File: src/rtl/uart_pkg.sv
// uart_pkg: shared UART entry layout used by the receive, transmit and buffer blocks
package uart_pkg;
    localparam int UART_ENTRY_W = 9;
    localparam int ERR_BIT      = 8;
    localparam int DATA_MSB     = 7;

    typedef logic [UART_ENTRY_W-1:0] uart_entry_t;

    function automatic uart_entry_t pack_entry(input logic err, input logic [DATA_MSB:0] data);
        return {err, data};
    endfunction
endpackage

File: src/rtl/uart_fifo_ram.sv
// uart_fifo_ram: unreset register array, synchronous write, asynchronous read
module uart_fifo_ram
    import uart_pkg::*;
#(
    parameter int ADDR_W = 4
) (
    input  logic                    clk,
    input  logic                    we,
    input  logic [ADDR_W-1:0]       waddr,
    input  logic [UART_ENTRY_W-1:0] wdata,
    input  logic [ADDR_W-1:0]       raddr,
    output logic [UART_ENTRY_W-1:0] rdata
);
    logic [UART_ENTRY_W-1:0] mem [2**ADDR_W];

    // storage write; contents are don't-care until written
    always_ff @(posedge clk) begin
        if (we) mem[waddr] <= wdata;
    end

    assign rdata = mem[raddr];
endmodule

File: src/rtl/uart_rx_fifo.sv
// uart_rx_fifo: FWFT receive buffer with overflow, RTS flow control and idle timeout
module uart_rx_fifo
    import uart_pkg::*;
#(
    parameter int DEPTH_LOG2    = 4,
    parameter int TIMEOUT_WIDTH = 16
) (
    input  logic                     clk,
    input  logic                     resetb,
    input  logic                     rx_re,
    input  logic                     rx_error,
    input  logic [7:0]               rx_data,
    input  logic                     rx_busy,
    input  logic                     rd,
    output logic [7:0]               rd_data,
    output logic                     rd_err,
    output logic                     empty,
    output logic                     full,
    output logic [DEPTH_LOG2:0]      level,
    output logic                     overflow,
    input  logic                     clear_overflow,
    input  logic                     flush,
    input  logic [DEPTH_LOG2:0]      rts_threshold,
    output logic                     rts_n,
    input  logic [TIMEOUT_WIDTH-1:0] timeout_cycles,
    output logic                     timeout
);
    localparam logic [DEPTH_LOG2:0] FULL_LEVEL = (DEPTH_LOG2+1)'(2**DEPTH_LOG2);

    logic [DEPTH_LOG2-1:0]    wr_ptr, rd_ptr;
    logic [DEPTH_LOG2:0]      level_next;
    logic [TIMEOUT_WIDTH-1:0] idle_cnt, idle_cnt_next;
    logic [UART_ENTRY_W-1:0]  head;
    logic                     do_wr, do_pop, drop, idle_clr;

    assign empty = (level == '0);
    assign full  = (level == FULL_LEVEL);

    // flush swallows both ports; a full write only lands if a pop frees a slot
    always_comb begin
        do_pop        = !flush && rd && !empty;
        do_wr         = !flush && rx_re && (!full || do_pop);
        drop          = !flush && rx_re && full && !do_pop;
        level_next    = flush ? '0 : level + (DEPTH_LOG2+1)'(do_wr) - (DEPTH_LOG2+1)'(do_pop);
        idle_clr      = do_wr || do_pop || flush || empty || rx_busy;
        idle_cnt_next = idle_clr ? '0 : (&idle_cnt) ? idle_cnt : idle_cnt + TIMEOUT_WIDTH'(1);
    end

    uart_fifo_ram #(.ADDR_W(DEPTH_LOG2)) u_ram (
        .clk   (clk),
        .we    (do_wr),
        .waddr (wr_ptr),
        .wdata (pack_entry(rx_error, rx_data)),
        .raddr (rd_ptr),
        .rdata (head)
    );

    // head is forced to zero while empty so stale storage never leaks out
    assign rd_data = empty ? '0 : head[DATA_MSB:0];
    assign rd_err  = !empty && head[ERR_BIT];

    // pointers and occupancy
    always_ff @(posedge clk or negedge resetb) begin
        if (!resetb) begin
            wr_ptr <= '0;
            rd_ptr <= '0;
            level  <= '0;
        end else begin
            wr_ptr <= flush ? '0 : do_wr ? wr_ptr + DEPTH_LOG2'(1) : wr_ptr;
            rd_ptr <= flush ? '0 : do_pop ? rd_ptr + DEPTH_LOG2'(1) : rd_ptr;
            level  <= level_next;
        end
    end

    // sticky overflow; a drop wins over a same-cycle clear
    always_ff @(posedge clk or negedge resetb) begin
        if (!resetb) overflow <= 1'b0;
        else         overflow <= drop ? 1'b1 : clear_overflow ? 1'b0 : overflow;
    end

    // registered flow control from the upcoming occupancy
    always_ff @(posedge clk or negedge resetb) begin
        if (!resetb) rts_n <= 1'b0;
        else         rts_n <= (level_next >= rts_threshold);
    end

    // idle cycles since the last write, pop, flush, empty or busy cycle
    always_ff @(posedge clk or negedge resetb) begin
        if (!resetb) idle_cnt <= '0;
        else         idle_cnt <= idle_cnt_next;
    end

    assign timeout = (timeout_cycles != '0) && (idle_cnt == timeout_cycles - TIMEOUT_WIDTH'(1))
                     && !empty && !rx_busy;
endmodule

File: config.mk
export PLATFORM = asap7
export DESIGN_NAME = uart_rx_fifo
export DESIGN_NICKNAME = d
export VERILOG_FILES = /design/src/rtl/uart_pkg.sv /design/src/rtl/uart_fifo_ram.sv /design/src/rtl/uart_rx_fifo.sv
export SDC_FILE = /design/constraint.sdc
export NUM_CORES = 1
export LEC_CHECK = 0
export ABC_AREA = 1
export ABC_CLOCK_PERIOD_IN_PS = 595
export BUFFER_PORTS_ARGS = -buffer_cell BUFx2_ASAP7_75t_R
export CAP_MARGIN = 20
export CORE_MARGIN = 2
export CORE_UTILIZATION = 50
export CORNER = TC
export CTS_CLUSTER_DIAMETER = 50
export DETAILED_ROUTE_END_ITERATION = 7
export PLACE_DENSITY = 0.69
export SYNTH_ARGS = -nofsm -noshare
export SYNTH_HDL_FRONTEND = slang
export SYNTH_SLANG_ARGS = --single-unit
File: constraint.sdc
# times in ps, capacitances in fF
create_clock -name clk -period 595 [get_ports clk]
set_input_delay 0 -clock clk [delete_from_list [all_inputs] [get_ports clk]]
set_output_delay 0 -clock clk [all_outputs]
set_load 10 [all_outputs]
# Word level (Yosys, flattened, before mapping)
# Memories as Yosys holds them, arrays and structs flattened.
# Cells that the tools add are included.
[word_totals]
regBits = 31
ram_bits = 144
in_bits = 37
out_inout_bits = 19
wordCells = 55
n_memories = 1
[memory_table]
columns = ["memory", "words", "width", "read_ports", "rd_ports_with_merged_regs", "wr", "line_no", "rtl"]
rows = [
  ["u_ram.mem", 16, 9, 1, 0, 1, "uart_fifo_ram.sv:14", "logic [UART_ENTRY_W-1:0] mem [2**ADDR_W];"],
]
[classes]
n_addsub = 6
magnitude_cmp = 1
eq_ne = 3
n_mux = 12
reduce_logical = 26
[op_table]
columns = ["cell", "count"]
rows = [
  ["two-way mux 16 bit", 2],
  ["adder 16 x 1 -> 16 bit (second input constant)", 1],
  ["equality test 16 bit", 1],
  ["two-way mux 4 bit", 4],
  ["AND reduction 16 bit", 1],
  ["nonzero test 16 bit", 1],
  ["subtractor 16 x 1 -> 16 bit (second input constant)", 1],
  ["logical AND 1 bit", 10],
  ["adder 4 x 1 -> 4 bit (second input constant)", 2],
  ["two-way mux 8 bit", 1],
  ["nonzero test 2 bit", 3],
  ["adder 5 x 1 -> 5 bit", 1],
  ["equality test 5 bit (second input constant)", 1],
  [">= comparator 5 bit", 1],
  ["logical NOT 1 bit", 5],
  ["logical NOT 5 bit", 1],
  ["logical OR 1 bit", 5],
  ["two-way mux 5 bit", 1],
  ["subtractor 5 x 1 -> 5 bit", 1],
  ["two-way mux 1 bit", 4],
  ["!= test 2 bit (second input constant)", 1],
]

# Longest topological paths before layout
# Gate-level depths: netlist of the first run.
[depth]
ltp_word = 10
ltp_mapped = 19
depth_no_buf = 17

# Hierarchy
# A second synthesis of the first run with hierarchy kept.
[hier_totals]
hier_cells = 1078
hier_area_um2 = 145.086
[by_module_without_submodules]
columns = ["mod", "n_inst", "cells_each", "area_each_um2"]
rows = [
  ["uart_fifo_ram", 1, 780, 107.003],
  ["uart_rx_fifo", 1, 298, 38.083],
]

# Least setup slack after synthesis of the first run
# No wires, ideal clock.
[synth_path]
kind = "register to register"
startpoint = "register level[4]"
endpoint = "register rts_n"
setup_time_ps = 23.4
t_arrival_ps = 438.6
required_time_ps = 571.6
path_slack_ps = 133.1
path_stages_with_launch = 17
path_buffers = 1
synth_period_minus_slack_ps = 461.9
path_cell_list = "DFFASRHQNx1 > INVx1 > AND3x1 > INVx2 > AND2x4 > XOR2x2 > AND2x4 > INVx3 > FAx1 > AND2x2 > INVx1 > OA31x2 > AOI21x1 > OA21x2 > BUFx2 > NOR2x1 > OAI21x1"
[synth_between]
elab_chain_len = 9
[synth_lines]
columns = ["item", "line_no", "rtl"]
rows = [
  ["start, declared", "uart_rx_fifo.sv:19", "output logic [DEPTH_LOG2:0] level,"],
  ["start signal, assigned", "uart_rx_fifo.sv:71", "level <= level_next;"],
  ["logical NOT 5 bit", "uart_rx_fifo.sv:36", "assign empty = (level == '0);"],
  ["logical NOT 1 bit", "uart_rx_fifo.sv:41", "do_pop = !flush && rd && !empty;"],
  ["logical AND 1 bit", "uart_rx_fifo.sv:41", ""],
  ["logical OR 1 bit", "uart_rx_fifo.sv:42", "do_wr = !flush && rx_re && (!full || do_pop);"],
  ["logical AND 1 bit", "uart_rx_fifo.sv:42", ""],
  ["adder 5 x 1 -> 5 bit", "uart_rx_fifo.sv:44", "level_next = flush ? '0 : level + (DEPTH_LOG2+1)'(do_wr) - (DEPTH_LOG2+1)'(do_pop);"],
  ["subtractor 5 x 1 -> 5 bit (*)", "uart_rx_fifo.sv:44", ""],
  ["two-way mux 5 bit (*)", "uart_rx_fifo.sv:44", ""],
  ["net level_next[4]", "uart_rx_fifo.sv:31", "logic [DEPTH_LOG2:0] level_next;"],
  [">= comparator 5 bit (*)", "uart_rx_fifo.sv:84", "else rts_n <= (level_next >= rts_threshold);"],
  ["end signal, assigned", "uart_rx_fifo.sv:84", ""],
  ["end, declared", "uart_rx_fifo.sv:24", "output logic rts_n,"],
]
# The timed path passes the listed nets; every way through them passes the cells marked *.
# A chain may end at the register's enable or synchronous reset.

# Worst setup path after layout of the first run
[layout_path]
startpoint = "register level[2]"
endpoint = "register rts_n"
[layout_between]
elab_chain_len = 9
[layout_lines]
columns = ["item", "line_no"]
rows = [
  ["logical NOT 5 bit", "uart_rx_fifo.sv:36"],
  ["logical NOT 1 bit", "uart_rx_fifo.sv:41"],
  ["logical AND 1 bit", "uart_rx_fifo.sv:41"],
  ["logical OR 1 bit", "uart_rx_fifo.sv:42"],
  ["logical AND 1 bit", "uart_rx_fifo.sv:42"],
  ["adder 5 x 1 -> 5 bit", "uart_rx_fifo.sv:44"],
  ["subtractor 5 x 1 -> 5 bit (*)", "uart_rx_fifo.sv:44"],
  ["two-way mux 5 bit (*)", "uart_rx_fifo.sv:44"],
  [">= comparator 5 bit (*)", "uart_rx_fifo.sv:84"],
]
# Every way passes the cells marked *; elsewhere a longest branch is shown, timed or not.

==> out/summary.txt, run 1 <==
Post-Route WL = 2.66 mm
CTS tree = done
Drt pass-1 iters = 4
Data arrival, critical path = 602 ps
Final ANT Viol Nets = 0
Least-Margin Pin Slew = 201 ps
FMAX = 1.87 GHz
RSZ-0062 raised after global routing = no
Cell Rows = 59
Setup Skew = 5.59 ps
CTS Hold Bufs = 67
Vias in the first global route = 8,026
Synth Instances = 980
Post-synth top flop = DFFHQNx1
Clock latency on the worst-skew pair = 86 ps
Critical Path RT = 662 ps
Core area = 257 sq um
Critical-path top delay cell = DFFASRHQNx1
Status = finished clean
Total gr overflow = 0
Seq cells post-synth = 175
Synthesized cell area = 132 sq um
Worst path cell trace = NAND2x2, NOR2x1, AND2x2, NOR2x2, XOR2x2, AND2x4, INVx3, FAx1, AND2x2, INVx1, OA31x2, AOI21x1, BUFx2, OA21x2, NAND2x1, BUFx2, OAI21x1, BUFx2, BUFx2
Fraction of layout cells with a size suffix above 1 = 0.380
CP Capture Type = flip-flop
Global placement routability congestion = 0.543
Ys Warns = 1
Placed Instances = 1,127
Power Density = 7630 nW/um^2
Routed via count = 9,106
Post-CTS Setup Bufs = 0
Die Y-Extent = 20.2 microns
Area leader, netlist = DFFHQNx1
Setup Crit Path Kind = flip-flop to flip-flop
Initial Utilization = 0.512
Fin cells = 1,226
# H-tree levels = 4
Distinct cells, synth = 43
Top cells by area, synth = DFFHQNx1, OA21x2, NAND2x1, DFFASRHQNx1, AO21x1
Most numerous cell in the Yosys netlist = NAND2x1
Clock Path Buffers = 2
CTS root buf = BUFx4
Area growth syn-to-layout = 12.7%
Die area = 409 sq um
Detailed placement HPWL = 1.61 mm
Crit-path max cell delay = 88 ps
Max cap viols = 0
Synth top area share = 0.319
Ant. Diodes = 0
Routed len/inst = 2.17 microns
WP buf/inv = 6
Asr flop ratio synth = 0.177
Top Family by Delay on Critical Path = simple AND/OR/NAND/NOR gates
Post-cts sizing count = 0
Relative slew margins = 0.372
Setup-failing EPs final = 0
Post-synth top cells = NAND2x1, OA21x2, DFFHQNx1, AO21x1, INVx1
DR DRC count = 0
Worst setup SP type = flip-flop
Final Slew Violations = 0
Sequential fraction of the synthesis area = 0.408
Tcrit/Tclk final = 0.899
Vias/cell = 7.43
Leak pwr = 135 nW
Most used cell, CP = BUFx2
Fin. Hold Viols = 0
VDD IR max = 3170 uV
Starting DRT DRC Count = 256
Syn avg cell area = 0.134 sq um
Largest net degree at the start of global routing = 75
Fin crit period = 535 ps
Post-layout nets = 1,133
Setup TNS = 0 ps
Largest fanout on the critical path = 11
First-pass GRT wire length = 4.16 mm
TritonCTS sink count = 175
Clk slew on worst S/H paths = 18 ps
GRT Total Usage = 0.0784
Fillers = 1,334
I/O pin cnt = 56
CTS Buf Count = 17
Worst Hold Class = input pin to flip-flop
Chip width = 20.2 microns
Port buffer count = 55
-- power by group --
| group | switching [mW] | total, mW | internal [mW] |
|---|---|---|---|
| Sequential | 0.0325 | 0.431 | 0.399 |
| Combinational | 0.228 | 0.382 | 0.153 |
| Clock | 0.163 | 0.319 | 0.156 |
| Total | 0.424 | 1.13 | 0.708 |
-- path summary, 6_finish.rpt --
kind	start	slack, ps	endpoint	cells past startpoint
max	level[2]	60	rts_n	19
min	flush	7	wr_ptr[0]	6
max reg2reg	level[2]	60	rts_n	19
min reg2reg	idle_cnt[15]	63	idle_cnt[14]	1
max in group asynchronous	resetb	539	idle_cnt[2]	6
min in group asynchronous	resetb	15	level[3]	6
-- routing by layer --
layer | global-route usage | wire, microns
M2 | 0.185 | 1070
M3 | 0.160 | 1340
M4 | 0.0170 | 193
M5 | 0.0178 | 65
M6 | 0 | 0
M7 | 0 | 0
-- per-stage QoR --
step / hold slack [ps] / setup slack [ps] / instance area (sq um) / power [mW] / utilization
after floorplan: -21.2 / 133 / 133 / 0.754 / -
after global placement: 27.4 / 135 / 136 / 0.807 / 0.529
after detailed placement: 28.1 / 129 / 136 / 0.809 / 0.529
after CTS: 4.74 / 65.8 / 148 / 1.13 / 0.577
after global routing: 5.45 / 41.7 / 148 / 1.16 / 0.577
final: 7.13 / 60.0 / 148 / 1.13 / 0.577
-- worst min-delay path, delay by kind of cell --
kind | cells | cell delay, ps
simple gates | 1 | 17
buf+inv | 4 | 70
compound gates | 1 | 21
-- cell usage in the layout (no fill, tap or decap), types with 23 or more instances in the layout --
cell	Yosys	routed
AO21x1	99	99
AOI21x1	23	23
BUFx2	53	123
DFFASRHQNx1	31	31
DFFHQNx1	144	144
INVx1	57	57
NAND2x1	166	166
NOR2x1	32	32
OA211x2	39	39
OA21x2	145	145
OR3x1	39	39
TIEHIx1	1	31
-- flip-flops by register name (all words and copies together) (netlist names) --
| signal | count |
|---|---|
| u_ram.mem | 144 |
| wr_ptr | 4 |
| idle_cnt | 16 |
| overflow | 1 |
| rts_n | 1 |
| rd_ptr | 4 |
| level | 5 |
-- cells by family after synthesis --
family,share of synthesized area
fa+ha+maj,0.00155
other cells,0.000332
xor+xnor,0.0257
buf+inv,0.0588
simple gates,0.234
flops,0.408
compound gates,0.271
-- final cells by class --
| class | instances | area (sq um) | share of cell area |
|---|---|---|---|
| multi-input cells | 680 | 70.1 | 0.473 |
| flip-flops and latches | 175 | 53.7 | 0.362 |
| repair buffers | 128 | 9.42 | 0.0635 |
| clock buffers | 19 | 3.88 | 0.0261 |
| clock inverters | 13 | 3.57 | 0.0241 |
| well taps | 118 | 3.44 | 0.0232 |
| inverters | 62 | 2.83 | 0.0191 |
| tie cells | 31 | 1.36 | 0.00914 |
(Power assumes the default switching activity.)
==> run 2, diff against run 1 <==
--- a/config.mk
+++ b/config.mk
@@ -9,12 +9,13 @@
 export ABC_CLOCK_PERIOD_IN_PS = 595
 export BUFFER_PORTS_ARGS = -buffer_cell BUFx2_ASAP7_75t_R
 export CAP_MARGIN = 20
+export CORE_ASPECT_RATIO = 0.5
 export CORE_MARGIN = 2
-export CORE_UTILIZATION = 50
+export CORE_UTILIZATION = 35
 export CORNER = TC
 export CTS_CLUSTER_DIAMETER = 50
 export DETAILED_ROUTE_END_ITERATION = 7
-export PLACE_DENSITY = 0.69
+export PLACE_DENSITY_LB_ADDON = 0.2
 export SYNTH_ARGS = -nofsm -noshare
 export SYNTH_HDL_FRONTEND = slang
 export SYNTH_SLANG_ARGS = --single-unit
==> out/summary.txt, run 2 (synthesized netlist as in run 1, its figures left out) <==
Clock Path Buffers = 2 (unchanged)
GRT Total Usage = 0.0610 (-0.0174)
RSZ-0062 raised after global routing = no
Power Density = 8080 nW/um^2 (+6.0%)
CTS Hold Bufs = 44 (-34%)
Fin. Hold Viols = 0 (unchanged)
Routed via count = 9,073 (-0.36%)
Die area = 557 sq um (+36%)
Detailed placement HPWL = 1.81 mm (+13%)
Vias in the first global route = 8,218 (+2.4%)
Post-cts sizing count = 0 (unchanged)
Final core occ = 0.399 (-0.178)
Global placement routability congestion = 0.533 (-1.8%)
Setup-failing EPs final = 0 (unchanged)
Setup Crit Path Kind = flip-flop to flip-flop
Place WS = 123 ps (-5.82 ps)
Total gr overflow = 0 (unchanged)
Comb pwr share = 0.314 (-0.023)
I/O pin cnt = 56 (unchanged)
Fillers = 1,775 (+33%)
Final Slew Violations = 0 (unchanged)
Core area = 370 sq um (+44%)
Chip width = 31.4 microns (+55%)
Post-CTS Setup Bufs = 0 (unchanged)
Sw frac = 0.353 (-0.0213)
Clk pwr share = 0.321 (+0.039)
CP Capture Type = flip-flop
Post-Route WL = 2.83 mm (+6.4%)
CTS root buf = BUFx8
Design area = 147 sq um (-0.66%)
Setup Skew = 7.57 ps (+1.97 ps)
Clk slew on worst S/H paths = 14 ps (-4 ps)
Status = finished clean
DR DRC count = 0 (unchanged)
Largest fanout on the critical path = 11 (unchanged)
Commonest non-fill, non-tap cell in the layout = NAND2x1
Area growth syn-to-layout = 11.9%
Clock latency on the worst-skew pair = 81 ps (-5 ps)
R2R setup slack = 84 ps (+24 ps)
# H-tree levels = 4 (unchanged)
CTS Buf Count = 17 (unchanged)
Vias/cell = 7.49 (+0.79%)
Tcrit/Tclk final = 0.859 (-0.0406)
WL M3 = 1.31 mm (-1.6%)
Die Y-Extent = 17.7 microns (-12%)
Fin crit period = 511 ps (-24.2 ps)
Leak pwr = 136 nW (+0.19%)
Largest net degree at the start of global routing = 70 (-6.7%)
Critical Path RT = 660 ps (-2 ps)
Worst setup SP type = flip-flop
Cell Rows = 50 (-15%)
Psw = 421 uW (-0.71%)
Final Power = 1.19 mW (+5.3%)
M4 Wirelength = 206 microns (+6.7%)
Starting DRT DRC Count = 166 (-35%)
Relative slew margins = 0.105 (-0.267)
M2 Routed Length = 1.24 mm (+16%)
CTS tree = done
Max cap viols = 0 (unchanged)
Top Layer Used = M5
Most frequent cells in the layout = NAND2x1, OA21x2, DFFHQNx1, BUFx2, AO21x1
Placed Instances = 1,134 (+0.62%)
Most flop-heavy register = u_ram.mem
Int Power = 771 uW (+8.9%)
Worst Hold Class = input pin to flip-flop
Setup TNS = 0 ps (unchanged)
Data arrival, critical path = 576 ps (-26 ps)
Drt pass-1 iters = 4 (unchanged)
TritonCTS sink count = 175 (unchanged)
Post-DP Area = 136 sq um (+0.11%)
Final ANT Viol Nets = 0 (unchanged)
Fraction of layout cells with a size suffix above 1 = 0.367 (-0.0126)
Initial Utilization = 0.356 (-0.156)
Least-Margin Pin Slew = 286 ps (+85.4 ps)
Top flop regs = u_ram.mem: 144 flops, idle_cnt: 16 flops, level: 5 flops
Sequential power share = 0.365 (-0.016)
FMAX = 1.96 GHz (+4.7%)
Port buffer count = 55 (unchanged)
Max FFs per register = 144 (unchanged)
Fin cells = 1,212 (-1.1%)
First-pass GRT wire length = 4.40 mm (+5.7%)
Routed len/inst = 2.34 microns (+7.7%)
Post-layout nets = 1,111 (-1.9%)
VDD IR max = 2740 uV (-14%)
Hold_ws = 1.78 ps (-5.35 ps)
Setup WS post-layout = 84.1 ps (+24.2 ps)
Ant. Diodes = 0 (unchanged)
[run 2: critical path: stages (launching register included)]
cell	delay, ps
DFFASRHQNx1	88
NAND2x2	17
NOR2x1	23
AND2x2	55
NOR2x2	31
XOR2x2	43
AND2x4	21
INVx3	8
FAx1	29
AND2x2	27
INVx1	10
OA31x2	26
AOI21x1	12
BUFx2	20
OA21x2	26
NAND2x1	10
BUFx2	20
OAI21x1	7
BUFx2	18
[run 2: routing by layer]
metal,up-vias,track usage
M1,3477,-
M2,5088,0.147
M3,435,0.116
M4,73,0.0197
M5,0,0.0143
M6,0,0
M7,-,0
[run 2: layout make-up]
type	count	area, sq um	area share
multi-input cells	680	70.1	0.476
flip-flops and latches	175	53.7	0.365
repair buffers	106	7.80	0.0529
clock buffers	21	5.90	0.0401
well taps	126	3.67	0.0249
inverters	62	2.83	0.0192
clock inverters	11	1.95	0.0133
tie cells	31	1.36	0.00920
[run 2: power groups by stage]
stage               registers (mW)  logic, mW  clock network, mW
finish                       0.435      0.374              0.382
global route                 0.437      0.390              0.396
CTS                          0.435      0.376              0.385
detailed placement           0.445      0.366                  0
global placement             0.444      0.366                  0
floorplan                    0.439      0.315                  0
[run 2: final timing paths]
path	start	endpoint	cells after the start
max in group asynchronous	resetb	idle_cnt[15]	5
worst min register to register	idle_cnt[15]	idle_cnt[14]	1
worst max register to register	level[2]	rts_n	18
worst min-delay path	rx_data[2]	u_ram.mem[3][2]	4
worst max-delay path	level[2]	rts_n	18
min in group asynchronous	resetb	overflow	5
==> run 3, diff against run 2 <==
--- a/config.mk
+++ b/config.mk
@@ -16,6 +16,7 @@
 export CTS_CLUSTER_DIAMETER = 50
 export DETAILED_ROUTE_END_ITERATION = 7
 export PLACE_DENSITY_LB_ADDON = 0.2
+export REMOVE_ABC_BUFFERS = 1
 export SYNTH_ARGS = -nofsm -noshare
 export SYNTH_HDL_FRONTEND = slang
 export SYNTH_SLANG_ARGS = --single-unit
==> out/summary.txt, run 3 (synthesized netlist as in run 1, its figures left out) <==
Ant. Diodes = 0 (unchanged)
Fraction of layout cells with a size suffix above 1 = 0.366 (-0.00175)
Data arrival, critical path = 581 ps (+5 ps)
Clock latency on the worst-skew pair = 82 ps (about the same)
FMAX = 1.94 GHz (-0.95%)
Largest fanout on the critical path = 11 (unchanged)
Setup TNS = 0 ps (unchanged)
CTS tree = done
R2R setup slack = 79 ps (-5 ps)
Post-Route WL = 2.91 mm (+2.7%)
Setup Crit Path Kind = flip-flop to flip-flop
Tcrit/Tclk final = 0.867 (+0.00824)
Relative slew margins = 0.404 (+0.299)
Place WS = 119 ps (-4.50 ps)
Crit-path max cell delay = 88 ps (about the same)
Power Density = 8290 nW/um^2 (+2.6%)
Post-layout nets = 1,108 (-0.27%)
# H-tree levels = 4 (unchanged)
Die area = 557 sq um (unchanged)
Chip width = 31.4 microns (unchanged)
Die Y-Extent = 17.7 microns (unchanged)
Routed len/inst = 2.41 microns (+3.0%)
Global placement routability congestion = 0.524 (-1.7%)
RSZ-0062 raised after global routing = no
Top flop regs = u_ram.mem: 144 flops, idle_cnt: 16 flops, level: 5 flops
CTS root buf = BUFx8
Clk slew on worst S/H paths = 15 ps (about the same)
Final ANT Viol Nets = 0 (unchanged)
Routed via count = 9,114 (+0.45%)
Vias in the first global route = 8,124 (-1.1%)
GRT Total Usage = 0.0627 (+0.00169)
Clock Path Buffers = 2 (unchanged)
Leak pwr = 137 nW (+0.95%)
CTS Buf Count = 17 (unchanged)
Critical-path top delay cell = DFFASRHQNx1
Worst setup SP type = flip-flop
Critical Path RT = 660 ps (about the same)
Fillers = 1,766 (-0.51%)
Setup-failing EPs final = 0 (unchanged)
Core area = 370 sq um (unchanged)
Least-Margin Pin Slew = 191 ps (-95.8 ps)
Fin. Hold Viols = 0 (unchanged)
Max cap viols = 0 (unchanged)
Worst Hold Class = input pin to flip-flop
Vias/cell = 7.54 (+0.70%)
CP Capture Type = flip-flop
Most used cell, CP = BUFx2
M2 Routed Length = 1.32 mm (+6.4%)
WL M3 = 1.33 mm (+0.91%)
Status = finished clean
Setup Skew = 8.87 ps (+1.30 ps)
Worst path cell trace = NAND2x2, NOR2x1, AND2x2, NOR2x2, XOR2x2, AND2x4, INVx3, FAx1, AND2x2, INVx1, OA31x2, AOI21x1, BUFx2, OA21x2, NAND2x1, BUFx2, OAI21x1, BUFx2
Post-CTS Setup Bufs = 0 (unchanged)
Cell Rows = 50 (unchanged)
Top Layer Used = M5
Largest net degree at the start of global routing = 63 (-10%)
Detailed placement HPWL = 1.83 mm (+1.2%)
Max FFs per register = 144 (unchanged)
Post-cts sizing count = 0 (unchanged)
Setup WS post-layout = 79.2 ps (-4.90 ps)
Initial Utilization = 0.356 (unchanged)
Starting DRT DRC Count = 237 (+43%)
Port buffer count = 55 (unchanged)
R2R depth = 18 (unchanged)
VDD IR max = 2780 uV (+1.3%)
I/O pin cnt = 56 (unchanged)
Final Slew Violations = 0 (unchanged)
Commonest non-fill, non-tap cell in the layout = NAND2x1
Fin crit period = 516 ps (+4.90 ps)
TritonCTS sink count = 175 (unchanged)
Most flop-heavy register = u_ram.mem
Total gr overflow = 0 (unchanged)
Area growth syn-to-layout = 12.1%
Hold Path Stages = 4 (unchanged)
M4 Wirelength = 179 microns (-13%)
First-pass GRT wire length = 4.47 mm (+1.7%)
Most frequent cells in the layout = NAND2x1, OA21x2, DFFHQNx1, AO21x1, BUFx2
DR DRC count = 0 (unchanged)
Drt pass-1 iters = 4 (unchanged)
## run 3: cell count changes in the layout (fill, tap and decap cells not counted), sizes merged
cell	before	now
INV	69	66
BUF	127	129
CKINVDC	4	2
## run 3: final timing paths
check	end	start
max	rts_n	level[2]
max reg2reg	rts_n	level[2]
min reg2reg	idle_cnt[8]	idle_cnt[8]
min in group asynchronous	idle_cnt[15]	resetb
min	u_ram.mem[4][1]	rx_data[1]
max in group asynchronous	wr_ptr[3]	resetb
## run 3: critical path: cells and delay by family (launching register included)
| kind | cells | cell delay, ps |
|---|---|---|
| xor gates and xnor gates | 1 | 44 |
| buffers and inverters | 5 | 78 |
| DFF | 1 | 88 |
| and+or+nand+nor | 7 | 186 |
| adders and majority gates | 1 | 28 |
| AOI/OAI and AO/OA | 4 | 72 |
## run 3: metrics by stage
step / instances / cell area (sq um) / total power [mW] / utilization / hold WS, ps
after global routing: 1209 / 148 / 1.26 / 0.399 / 1.92
final: 1209 / 148 / 1.22 / 0.399 / 1.85
after detailed placement: 1135 / 136 / 0.814 / 0.369 / 29.1
after floorplan: 948 / 128 / 0.738 / - / -21.2
after CTS: 1209 / 148 / 1.23 / 0.399 / 0.181
after global placement: 1135 / 136 / 0.813 / 0.369 / 30.2
## run 3: layout make-up
type	count	area (sq um)	share of cell area
Clock inverter	6	1.06	0.00721
Timing Repair Buffer	103	7.65	0.0519
Inverter	62	2.83	0.0192
Clock buffer	26	7.13	0.0483
Tap cell	126	3.67	0.0249
Sequential cell	175	53.7	0.364
Tie cell	31	1.36	0.00919
Multi-Input combinational cell	680	70.1	0.475
## run 3: per-layer routing
| metal | GRT usage | vias up |
|---|---|---|
| M1 | - | 3471 |
| M3 | 0.117 | 370 |
| M7 | 0 | - |
| M4 | 0.0139 | 67 |
| M2 | 0.157 | 5206 |
| M6 | 0 | 0 |
| M5 | 0.0169 | 0 |
## run 3: power breakdown
group | switching (mW) | internal (mW) | total (mW)
logic | 0.226 | 0.149 | 0.375
registers | 0.0345 | 0.402 | 0.436
clock network | 0.155 | 0.258 | 0.413
total | 0.416 | 0.808 | 1.22
## run 3: timing repair
item	CTS	global route
endpoints found under the setup margin	0	0
hold buffers	42	0
hold endpoints to repair	190	0
